File: config.mk
export PLATFORM = asap7
export DESIGN_NAME = antirrebote_sync
export DESIGN_NICKNAME = d
export VERILOG_FILES = /design/src/rtl/antirrebote_sync_pkg.sv /design/src/rtl/sincronizador_2ff.sv /design/src/rtl/antirrebote_sync.sv
export SDC_FILE = /design/constraint.sdc
export NUM_CORES = 1
export LEC_CHECK = 0
export ABC_AREA = 0
export BUFFER_PORTS_ARGS = -buffer_cell BUFx2_ASAP7_75t_R
export CAP_MARGIN = 10
export CORE_MARGIN = 2
export CORE_UTILIZATION = 60
export CORNER = TC
export DETAILED_ROUTE_END_ITERATION = 8
export GPL_TIMING_DRIVEN = 0
export PLACE_DENSITY = 0.8
export SLEW_MARGIN = 15
export SYNTH_ARGS = -nofsm -noshare
export SYNTH_HDL_FRONTEND = slang
export SYNTH_SLANG_ARGS = --single-unit
File: constraint.sdc
# times in ps, capacitances in fF
create_clock -name clk -period 372 [get_ports clk]
set_input_delay 74.4 -clock clk [delete_from_list [all_inputs] [get_ports clk]]
set_output_delay 74.4 -clock clk [all_outputs]
set_load 2 [all_outputs]
File: src/rtl/antirrebote_sync_pkg.sv
// Shared constants for the button/switch conditioning path.
//   - DB_ST_*            : 2-bit encodings of the debounce FSM states
//   - state_t            : enum built on those encodings
//   - DB_STABLE_CYCLES_* : stability window for simulation and board builds
//   - DB_STABLE_CYCLES_DEF : window picked by DB_BOARD_BUILD
package antirrebote_sync_pkg;

  localparam logic [1:0] DB_ST_STABLE_LO = 2'b00;
  localparam logic [1:0] DB_ST_WAIT_HI   = 2'b01;
  localparam logic [1:0] DB_ST_STABLE_HI = 2'b10;
  localparam logic [1:0] DB_ST_WAIT_LO   = 2'b11;

  typedef enum logic [1:0] {
    STABLE_LO = DB_ST_STABLE_LO,
    WAIT_HI   = DB_ST_WAIT_HI,
    STABLE_HI = DB_ST_STABLE_HI,
    WAIT_LO   = DB_ST_WAIT_LO
  } state_t;

  // Short window keeps simulations fast; the board needs ~1 ms at 50 MHz.
  localparam int unsigned DB_STABLE_CYCLES_SIM   = 4;
  localparam int unsigned DB_STABLE_CYCLES_BOARD = 50000;
  localparam bit          DB_BOARD_BUILD         = 1'b0;
  localparam int unsigned DB_STABLE_CYCLES_DEF   =
    DB_BOARD_BUILD ? DB_STABLE_CYCLES_BOARD : DB_STABLE_CYCLES_SIM;

endpackage

File: src/rtl/sincronizador_2ff.sv
// Two-flop synchroniser for an asynchronous single-bit input.
// Ports:
//   clk   : clock, rising edge
//   rst_n : asynchronous active-low reset, loads INIT into both flops
//   d     : asynchronous input
//   q     : synchronised output (two clk edges of latency)
module sincronizador_2ff #(
  parameter logic INIT = 1'b0
) (
  input  logic clk,
  input  logic rst_n,
  input  logic d,
  output logic q
);

  logic meta;

  always_ff @(posedge clk or negedge rst_n) begin
    if (!rst_n) begin
      meta <= INIT;
      q    <= INIT;
    end else begin
      meta <= d;
      q    <= meta;
    end
  end

endmodule

File: src/rtl/antirrebote_sync.sv
// Debouncer for a raw push-button / switch line.
// The line is synchronised with two flops, and a new level is only accepted
// after the synchronised sample has differed from the current debounced
// level long enough for the stability counter to reach STABLE_CYCLES-1.
// Ports:
//   clk     : system clock, rising edge
//   rst_n   : asynchronous active-low reset
//   btn_in  : raw asynchronous input, may bounce or glitch
//   btn_db  : debounced level (registered)
//   db_rise : one-cycle strobe, first cycle of btn_db = 1
//   db_fall : one-cycle strobe, first cycle of btn_db = 0
// Parameters:
//   STABLE_CYCLES : >= 1
//   CNT_W         : must hold STABLE_CYCLES-1
//   INIT_LEVEL    : level loaded by reset (1 for active-low buttons)
module antirrebote_sync
  import antirrebote_sync_pkg::*;
#(
  parameter int unsigned STABLE_CYCLES = DB_STABLE_CYCLES_DEF,
  parameter int unsigned CNT_W         = 16,
  parameter logic        INIT_LEVEL    = 1'b0
) (
  input  logic clk,
  input  logic rst_n,
  input  logic btn_in,
  output logic btn_db,
  output logic db_rise,
  output logic db_fall
);

  localparam logic [CNT_W-1:0] CNT_LAST = CNT_W'(STABLE_CYCLES - 1);
  localparam state_t           ST_INIT  = INIT_LEVEL ? STABLE_HI : STABLE_LO;

  logic             sync2;
  state_t           state, state_n;
  logic [CNT_W-1:0] cnt, cnt_n;
  logic             db_n, rise_n, fall_n;

  sincronizador_2ff #(.INIT(INIT_LEVEL)) u_sync (
    .clk   (clk),
    .rst_n (rst_n),
    .d     (btn_in),
    .q     (sync2)
  );

  always_ff @(posedge clk or negedge rst_n) begin
    if (!rst_n) begin
      state   <= ST_INIT;
      cnt     <= '0;
      btn_db  <= INIT_LEVEL;
      db_rise <= 1'b0;
      db_fall <= 1'b0;
    end else begin
      state   <= state_n;
      cnt     <= cnt_n;
      btn_db  <= db_n;
      db_rise <= rise_n;
      db_fall <= fall_n;
    end
  end

  always_comb begin
    state_n = state;
    cnt_n   = cnt;
    rise_n  = 1'b0;
    fall_n  = 1'b0;
    case (state)
      STABLE_LO: begin
        if (sync2) begin
          state_n = WAIT_HI;
          cnt_n   = '0;
        end
      end
      WAIT_HI: begin
        if (!sync2) begin
          // bounce: drop back without touching the output
          state_n = STABLE_LO;
          cnt_n   = '0;
        end else if (cnt == CNT_LAST) begin
          state_n = STABLE_HI;
          cnt_n   = '0;
          rise_n  = 1'b1;
        end else begin
          cnt_n = cnt + CNT_W'(1);
        end
      end
      STABLE_HI: begin
        if (!sync2) begin
          state_n = WAIT_LO;
          cnt_n   = '0;
        end
      end
      WAIT_LO: begin
        if (sync2) begin
          state_n = STABLE_HI;
          cnt_n   = '0;
        end else if (cnt == CNT_LAST) begin
          state_n = STABLE_LO;
          cnt_n   = '0;
          fall_n  = 1'b1;
        end else begin
          cnt_n = cnt + CNT_W'(1);
        end
      end
      default: begin
        state_n = ST_INIT;
        cnt_n   = '0;
      end
    endcase
    // Output level follows the committed half of the state space, so it
    // holds its old value for the whole WAIT period.
    db_n = (state_n == STABLE_HI) || (state_n == WAIT_LO);
  end

endmodule
==> results of run 1 <==
==> area by class of cell <==
| type | instances | share of cell area |
|---|---|---|
| multi-input combinational | 78 | 0.376 |
| clock inverter | 1 | 0.00356 |
| inverter | 25 | 0.0535 |
| sequential | 22 | 0.408 |
| buffer | 6 | 0.0292 |
| tap | 38 | 0.0542 |
| tie | 22 | 0.0470 |
| timing repair buffer | 5 | 0.0178 |
| clock buffer | 3 | 0.0107 |
==> cell families after synthesis <==
| family | count (synthesis) |
|---|---|
| AND/OR/NAND/NOR | 46 |
| AO/OA/AOI/OAI | 31 |
| buffers and inverters | 31 |
| flip-flops | 22 |
| XOR/XNOR | 1 |
| other | 1 |
==> metal layers <==
metal	routed length, um	part of all wire	vias up
M7	0	0	-
M2	110	0.36	695
M3	158	0.52	82
M4	28	0.093	6
M6	0	0	0
M5	5	0.017	0
M1	-	-	494
==> metrics by stage <==
step / total power [mW] / cells / util / setup WS [ps]
CTS: 0.182 / 200 / 0.746 / 86.2
global placement: 0.149 / 196 / 0.735 / 92.9
finish: 0.182 / 200 / 0.746 / 84.1
detailed placement: 0.151 / 196 / 0.735 / 88.7
global route: 0.189 / 200 / 0.746 / 76.6
floorplan: 0.137 / 153 / - / 104
==> placed cells by master (no fill, tap or decap), types with 2 or more instances in the layout <==
cell          n
AND4x1        7
INVx1        25
AO21x1       22
OR3x1         3
OR4x1         5
BUFx2        11
AND3x1       16
NAND2x1       3
AO221x1       3
NOR3x1        2
TIEHIx1      22
AND5x1        2
NOR2x1        5
OR2x2         2
BUFx6f        2
DFFASRHQNx1  22
==> sequential cells by signal (all words and copies together), names as in the netlist <==
name	count
cnt	16
btn_db	1
db_fall	1
db_rise	1
state	1
u_sync.meta	1
u_sync.q	1
==> power groups by stage <==
stage	logic, mW	clock network, mW	registers [mW]
2_1_floorplan	0.0750	0	0.0620
3_3_place_gp	0.0866	0	0.0629
3_5_place_dp	0.0883	0	0.0629
4_1_cts	0.0887	0.0321	0.0611
5_1_grt	0.0935	0.0338	0.0616
6_report	0.0891	0.0316	0.0611
==> final timing paths <==
| kind | depth (start not counted) | endpoint | slack (ps) |
|---|---|---|---|
| max | 6 | cnt[6] | 84 |
| min | 1 | u_sync.meta | 20 |
| max reg2reg | 6 | cnt[6] | 84 |
| min reg2reg | 1 | u_sync.q | 45 |
| max in group asynchronous | 1 | u_sync.meta | 314 |
| min in group asynchronous | 1 | cnt[13] | 30 |
==> impl_metrics.ini, run 1 <==
[global_routing]
first_global_vias = 1217
grt.overflow.total = 0
use_m4 = 0.0105
use_m2 = 0.0941
grt_max_degree = 23
grtUsagem3 = 0.0934
grtUsageTotal = 0.0435
top_usage_layer = M2
grt_pass1_wl_um = 520

[critical_path]
worstReg2RegStart = cnt[5]
path_max_fanout = 10
cp_num_buf_inv = 1
worstSetupStartpointType = flip-flop
cp_cell_sequence = AND4x1 > AND4x1 > AOI211x1 > BUFx3 > OA211x2 > AO221x1
cp_top_family = compound AO/OA/AOI/OAI gates
cp_common_cell = AND4x1
arrival_ps = 339
crit_path_top_delay_cell = DFFASRHQNx1
cp-startpoint = cnt[5]
cp_data_required_time_ps = 423
critPathMaxStageDelay_ps = 83
path_class = reg -> reg
critPathCaptureType = flip-flop

[die]
ioPinCount = 6
initial_core_util = 0.648
dieArea_um2 = 89.2
core_um2 = 27.4
num_rows = 19
die_h_um = 9.44
die_w_um = 9.44

[routing]
via_per_inst = 6.39
ant_nets = 0
drc = 0
drtIter0Drc = 48
vias = 1277
wl_um = 302
first_pass_iters = 3
wire_per_inst_um = 1.51

[timing]
whs_ps = 19.9
final.min_clock_period_ps = 288
fin_skew_ps = 5.13
maxSlewViolCount = 0
finalSetupViolations = 0
tns_ps = 0
relSlewSlack = 0.702
rsz0062_at_grt = no
clock.fmax_mhz = 3470
worstMarginPinSlew_ps = 95.3
hold_viol_final = 0
finalCritPeriodShare = 0.774

[clocking]
cts_setup_buffers = 0
clockRootBuffer = BUFx2
h-tree-depth = 1
cts_buffers = 3
postCtsResizedCells = 0
clk_path_buf_depth = 2
cts_tree = done
insertion_delay_ps = 49
hold_buffers = 0
clk_pin_slew_worst_paths_ps = 40
cts_num_sinks = 22

[cells_and_area]
n_antenna_cell = 0
drive_gt1_frac = 0.130
layout.nets = 166
design_area_um2 = 20.5
num-fill-cells = 150
seqCellArea_um2 = 8.34
syn2layout_area_growth_pct = 15.1
multi_input_area_um2 = 7.70

[outcome]
status = finished, final reports clean

[synthesis]
avgSynthCellArea_um2 = 0.135
synth_fa_ha_area_frac = 0
synth_area_um2 = 17.8
yosys-top-cells-area = DFFASRHQNx1, AO21x1, AND3x1, INVx1, AND4x1
synth_comb_area_leader = simple AND/OR/NAND/NOR gates
synth_xor_area_frac = 0.00902
synth_seq_cells = 22
synth_compound_area_frac = 0.176
yosys.cell_count.top_type = INVx1
yosysTopAreaCellShare = 0.469
synth-simple-area-share = 0.248
netlist_top_cells_count = INVx1, AO21x1, DFFASRHQNx1, AND3x1, AND4x1
syn_inst = 132
synth_top_cell_by_area = DFFASRHQNx1
ys_warn_count = 1
yosys.cell_types.count = 25
ys.flop_type = DFFASRHQNx1
ys_seq_area_frac = 0.469
synth-async-reset-ratio = 1.00

[power]
peakVddDrop_uv = 6200
swShare = 0.442
internal_power_mw = 0.101
p_comb_frac = 0.490
clkPwrFrac = 0.174
p_switching_mw = 0.0803
leakagePower_nw = 14.1
pwr_density_cell_nw_per_um2 = 8890
pwr-share-seq = 0.336

[placed_design]
io_buffers = 5
place_hpwl_um = 220
placed_area_um2 = 20.2
gp_congestion = 0.527

[min_path]
hold_start = btn_in
hp-class = in -> reg

[flow_run]
max_cap_viol_count = 0
Note: power is estimated with default switching activity, not from simulation.
==> inputs of run 2 (changes only) <==
--- a/config.mk
+++ b/config.mk
@@ -5,15 +5,15 @@
 export SDC_FILE = /design/constraint.sdc
 export NUM_CORES = 1
 export LEC_CHECK = 0
-export ABC_AREA = 0
+export ABC_AREA = 1
 export BUFFER_PORTS_ARGS = -buffer_cell BUFx2_ASAP7_75t_R
 export CAP_MARGIN = 10
 export CORE_MARGIN = 2
-export CORE_UTILIZATION = 60
+export CORE_UTILIZATION = 55
 export CORNER = TC
 export DETAILED_ROUTE_END_ITERATION = 8
 export GPL_TIMING_DRIVEN = 0
-export PLACE_DENSITY = 0.8
+export PLACE_DENSITY = 0.77
 export SLEW_MARGIN = 15
 export SYNTH_ARGS = -nofsm -noshare
 export SYNTH_HDL_FRONTEND = slang
==> constraint.sdc (replaced) <==
# times in ps, capacitances in fF
create_clock -name clk -period 240 [get_ports clk]
set_input_delay 48 -clock clk [delete_from_list [all_inputs] [get_ports clk]]
set_output_delay 48 -clock clk [all_outputs]
set_load 2 [all_outputs]
==> run 2 against run 1 <==
Compared with the run above: sequential power up 48%; setup slack worse by 93 ps; via count up 1.7%; the run now ends with setup timing unresolved; design area up 25%; combinational power up 69%; cell count up 16%; global-route usage down 0.18 points; area after synthesis up 14%; critical path type unchanged; clock skew up 0.49 ps; power up 60%; worst hold slack worse by 17 ps; sequential share of layout area down 8.0 points.
==> impl_metrics.ini, run 2 <==
[clocking]
cts_tree = done
cts_num_sinks = 22
clk_path_buf_depth = 2
insertion_delay_ps = 50
clk_pin_slew_worst_paths_ps = 40
h-tree-depth = 1
clockRootBuffer = BUFx2
cts_buffers = 3

[routing]
ant_nets = 0
wl_um = 323
wire_per_inst_um = 1.39
vias = 1299
drtIter0Drc = 13
via_per_inst = 5.60
drc = 0
first_pass_iters = 3

[die]
dieArea_um2 = 101
ioPinCount = 6
core_um2 = 34.0
initial_core_util = 0.595
num_rows = 21
die_h_um = 10.1
die_w_um = 10.1

[timing]
fin_skew_ps = 5.62
hold_viol_final = 0
finalWorstSetupSlack_ps = -8.95
clock.fmax_mhz = 4020
relSlewSlack = 0.699
final.min_clock_period_ps = 249
maxSlewViolCount = 0
rsz0062_at_grt = yes
finalCritPeriodShare = 1.04
finalSetupViolations = 14
worstMarginPinSlew_ps = 96.4

[synthesis]
syn_inst = 135
yosys-top-cells-area = DFFASRHQNx1, NOR2x1, NAND2x1, OAI22x1, XOR2x2
yosys.cell_types.count = 23
netlist_top_cells_count = DFFASRHQNx1, NOR2x1, NAND2x1, INVx1, OAI21x1
ys_seq_area_frac = 0.412
synth-async-reset-ratio = 1.00
ys.flop_type = DFFASRHQNx1
avgSynthCellArea_um2 = 0.150
synth_top_cell_by_area = DFFASRHQNx1
synth_area_um2 = 20.2
yosys.cell_count.top_type = DFFASRHQNx1
synth_seq_cells = 22
ys_warn_count = 1
yosysTopAreaCellShare = 0.412

[critical_path]
r2r-end = cnt[14]
cp-endpoint = cnt[14]
cp_num_buf_inv = 1
cp_common_cell = AOI21x1
cp_cell_sequence = XOR2x2 > NAND2x1 > AOI21x1 > BUFx6f > NOR2x2 > AOI21x1
cp_data_required_time_ps = 272
arrival_ps = 280
ff2ff_setup_slack_ps = -9
r2r_cells = 6
cp.depth = 6
path_class = reg -> reg
path_max_fanout = 8
worstSetupStartpointType = flip-flop
crit_path_top_delay_cell = DFFASRHQNx1
cp-startpoint = btn_db
critPathMaxStageDelay_ps = 81
critPathCaptureType = flip-flop
worstReg2RegStart = btn_db
cp_top_family = flip-flops

[global_routing]
grt_pass1_wl_um = 552
grt.overflow.total = 0
grt_max_degree = 23
first_global_vias = 1283
grtUsageTotal = 0.0417

[cells_and_area]
finalNonFillerCells = 232
multi_input_area_um2 = 11.0
final_cell_mix = DFFASRHQNx1, TIEHIx1, BUFx3
syn2layout_area_growth_pct = 25.9
largest_register_ffs = 16
largest_register = cnt
n_antenna_cell = 0
num-fill-cells = 171
layout.nets = 194
design_area_um2 = 25.5
drive_gt1_frac = 0.342
seqCellArea_um2 = 8.34

[min_path]
hp-class = in -> async

[outcome]
violations = setup timing
status = finished, violations left

[placed_design]
dp_cells = 203
place_hpwl_um = 222
io_buffers = 5
gp_congestion = 0.514
placed_area_um2 = 22.8

[flow_run]
max_cap_viol_count = 0

[power]
leakagePower_nw = 20.4
peakVddDrop_uv = 3660
pwr_density_cell_nw_per_um2 = 11400
[run 2: cell count changes in the layout (fill, tap and decap cells not counted), sizes merged, moves of 7 or more]
cell   delta
AND3     -15
BUF      +21
INV      -11
OAI21     +8
NOR2     +19
AO21     -21
AND4      -7
NAND2    +19
[run 2: where the power goes]
group	total (mW)	switching (mW)	internal [mW]
sequential	0.0903	0.0104	0.0799
clock	0.0492	0.0345	0.0147
combinational	0.151	0.0910	0.0603
[run 2: worst min path at each step]
stage | from | slack [ps] | endpoint | cells after the start
2_1_floorplan | rst_n | 27 | btn_db | 0
3_3_place_gp | u_sync.meta | 48 | u_sync.q | 1
3_5_place_dp | u_sync.meta | 48 | u_sync.q | 1
4_1_cts | rst_n | 3 | cnt[7] | 1
5_1_grt | rst_n | 3 | cnt[7] | 1
6_report | rst_n | 3 | cnt[7] | 1
[run 2: layout make-up]
cell class	count	share of cell area
Multi-Input combinational cell	96	0.430
Sequential cell	22	0.327
Timing Repair Buffer	29	0.0985
Tap cell	42	0.0481
Tie cell	22	0.0378
Inverter	13	0.0263
Buffer	3	0.0160
Clock buffer	3	0.00859
Timing Repair inverter	1	0.00401
Clock inverter	1	0.00286
[run 2: logic make-up (layout without fill, tap and decap cells)]
family	Yosys count	count (layout)	share of synthesized area
buffers and inverters	16	50	0.0497
XOR/XNOR	11	11	0.0872
AO/OA/AOI/OAI	25	25	0.151
other	1	22	0.00216
AND/OR/NAND/NOR	60	60	0.298
flip-flops	22	22	0.412
[run 2: per-layer routing]
metal | vias up | wire length, um | global-route usage
M7 | - | 0 | 0
M6 | 0 | 0 | 0
M5 | 0 | 6 | 0.0124
M4 | 11 | 22 | 0.0141
M3 | 54 | 177 | 0.0936
M2 | 716 | 116 | 0.0807
M1 | 518 | - | -
[run 2: through the flow]
stage	utilization	setup WS [ps]	power (mW)	setup TNS [ps]	hold WS, ps
after global routing	0.749	-15.1	0.302	-139	2.67
after floorplan	-	-15.0	0.195	-179	26.8
after CTS	0.720	-14.2	0.282	-48.3	3.29
after detailed placement	0.671	-36.9	0.210	-492	48.3
final	0.749	-8.95	0.291	-51.1	3.03
after global placement	0.671	-37.3	0.209	-463	48.1
[run 2: repair_timing]
action                                  in CTS  in global routing
hold endpoints to repair                     1                  0
setup buffers                               12                 12
pin swaps                                   13                 10
gates resized for setup                      4                  1
hold buffers                                 1                  0
endpoints found under the setup margin      18                 18
cloned                                       1                  0
==> inputs of run 3 (changes only) <==
--- a/config.mk
+++ b/config.mk
@@ -9,11 +9,10 @@
 export BUFFER_PORTS_ARGS = -buffer_cell BUFx2_ASAP7_75t_R
 export CAP_MARGIN = 10
 export CORE_MARGIN = 2
-export CORE_UTILIZATION = 55
+export CORE_UTILIZATION = 25
 export CORNER = TC
 export DETAILED_ROUTE_END_ITERATION = 8
 export GPL_TIMING_DRIVEN = 0
-export PLACE_DENSITY = 0.77
 export SLEW_MARGIN = 15
 export SYNTH_ARGS = -nofsm -noshare
 export SYNTH_HDL_FRONTEND = slang
==> run 3 against run 2 <==
Compared with the run above: the flow still finishes with violations (setup timing); non-clock buffer count shrank 4; setup slack lost 5.0 ps; utilization shrank 42 points; clock power grew 3%; sequential share of layout area shrank 0.11 points; largest cell class unchanged; highest routed layer unchanged.
==> impl_metrics.ini, run 3 (synthesis gave the netlist of run 2 again) <==
[outcome]
status = finished, violations left
violations = setup timing

[timing]
relSlewSlack = 0.685
fin_skew_ps = 5.82
maxSlewViolCount = 0
final.min_clock_period_ps = 254
rsz0062_at_grt = yes
finalCritPeriodShare = 1.06
whs_ps = 4.19
hold_viol_final = 0
finalWorstSetupSlack_ps = -14.0
finalSetupViolations = 16
worstMarginPinSlew_ps = 101
clock.fmax_mhz = 3940

[critical_path]
arrival_ps = 284
cp_data_required_time_ps = 270
critPathCaptureType = flip-flop
worstSetupStartpointType = flip-flop
path_max_fanout = 9
path_class = reg -> reg

[clocking]
clockRootBuffer = BUFx2
cts_num_sinks = 22
insertion_delay_ps = 50
clk_path_buf_depth = 2
h-tree-depth = 1
clk_pin_slew_worst_paths_ps = 42
cts_buffers = 3
cts_tree = done

[global_routing]
first_global_vias = 1212
grt_max_degree = 23
grt.overflow.total = 0
grt_pass1_wl_um = 546
grtUsageTotal = 0.0246

[power]
internal_power_mw = 0.149
swShare = 0.472
pwr_density_cell_nw_per_um2 = 11000
p_comb_frac = 0.487
total_power_mw = 0.282
p_switching_mw = 0.133
leakagePower_nw = 19.5
peakVddDrop_uv = 3290
pwr-share-seq = 0.334
clkPwrFrac = 0.179

[cells_and_area]
n_antenna_cell = 0
final_cell_mix = DFFASRHQNx1, TIEHIx1, NAND2x1, NOR2x1, BUFx3
syn2layout_area_growth_pct = 26.3
largest_register_ffs = 16
layout.nets = 189
drive_gt1_frac = 0.324
seqCellArea_um2 = 8.34
design_area_um2 = 25.6
num-fill-cells = 360
multi_input_area_um2 = 10.9
largest_register = cnt

[routing]
ant_nets = 0
wire_per_inst_um = 1.25
drc = 0
first_pass_iters = 4
vias = 1246
drtIter0Drc = 6
via_per_inst = 5.00
wl_um = 311

[die]
die_w_um = 13.0
ioPinCount = 6
die_h_um = 13.0
initial_core_util = 0.263
num_rows = 32
core_um2 = 77.0
dieArea_um2 = 169

[flow_run]
max_cap_viol_count = 0

[placed_design]
placed_area_um2 = 23.4
io_buffers = 5
place_hpwl_um = 221
gp_congestion = 0.507

[min_path]
hp-class = in -> async
==> run 3: cell types whose count changed in the layout (fill, tap and decap cells not counted) <==
cell     change
INVx2        +1
INVx5        -1
BUFx3        -3
INVx6        +1
INVx1        -1
BUFx4f       -1
NAND2x2      -1
NAND2x1      +1
INVx8        -1
==> run 3: timing repair <==
item                                   CTS  global route
resized for setup                        2             1
setup buffers                           19             0
pin swaps                                8             6
hold buffers                             1             0
endpoints found under the hold margin    1             0
setup endpoints to repair               16            20
==> run 3: worst paths after layout <==
check / endpoint / slack [ps] / cells after the start / from
setup reg to reg: cnt[6] / -14 / 8 / cnt[0]
hold reg to reg: u_sync.q / 47 / 1 / u_sync.meta
hold / removal: cnt[0] / 4 / 1 / rst_n
max in group asynchronous: cnt[10] / 207 / 1 / rst_n
min in group clk: u_sync.meta / 6 / 2 / btn_in
setup / recovery: cnt[6] / -14 / 8 / cnt[0]
==> run 3: cell type report <==
class	count	share of cell area
multi-input combinational	96	0.427
sequential	22	0.326
timing repair buffer	25	0.0844
tap	64	0.0730
tie	22	0.0376
inverter	13	0.0257
buffer	3	0.0148
clock buffer	3	0.00856
clock inverter	1	0.00285
==> run 3: through the flow <==
stage	setup WS (ps)	cells	TNS, ps	util
global route	-24.7	249	-311	0.332
detailed placement	-35.3	225	-477	0.305
global placement	-36.3	225	-492	0.305
CTS	-10.9	249	-111	0.332
finish	-14.0	249	-155	0.332
floorplan	-15.0	156	-179	-
==> run 3: worst max-delay path, stage by stage (launching register included) <==
cell	delay, ps
DFFASRHQNx1	88
NOR2x2	25
BUFx6f	24
NAND2x2	11
NOR2x2	12
AOI21x1	19
BUFx3	25
INVx6	12
OAI22x1	13
==> run 3: power groups by stage <==
stage,Sequential [mW],Combinational (mW),Clock [mW]
after floorplan,0.0961,0.0989,0
after global placement,0.0970,0.114,0
final,0.0943,0.137,0.0505
after CTS,0.0938,0.138,0.0518
after global routing,0.0947,0.144,0.0556
after detailed placement,0.0974,0.114,0
==> run 3: per-layer routing <==
metal / track usage / vias up / wire, um
M7: 0 / - / 0
M6: 0 / 0 / 0
M5: 0.00658 / 0 / 4
M4: 0.00881 / 6 / 15
M3: 0.0512 / 24 / 163
M2: 0.0522 / 708 / 128
M1: - / 508 / -
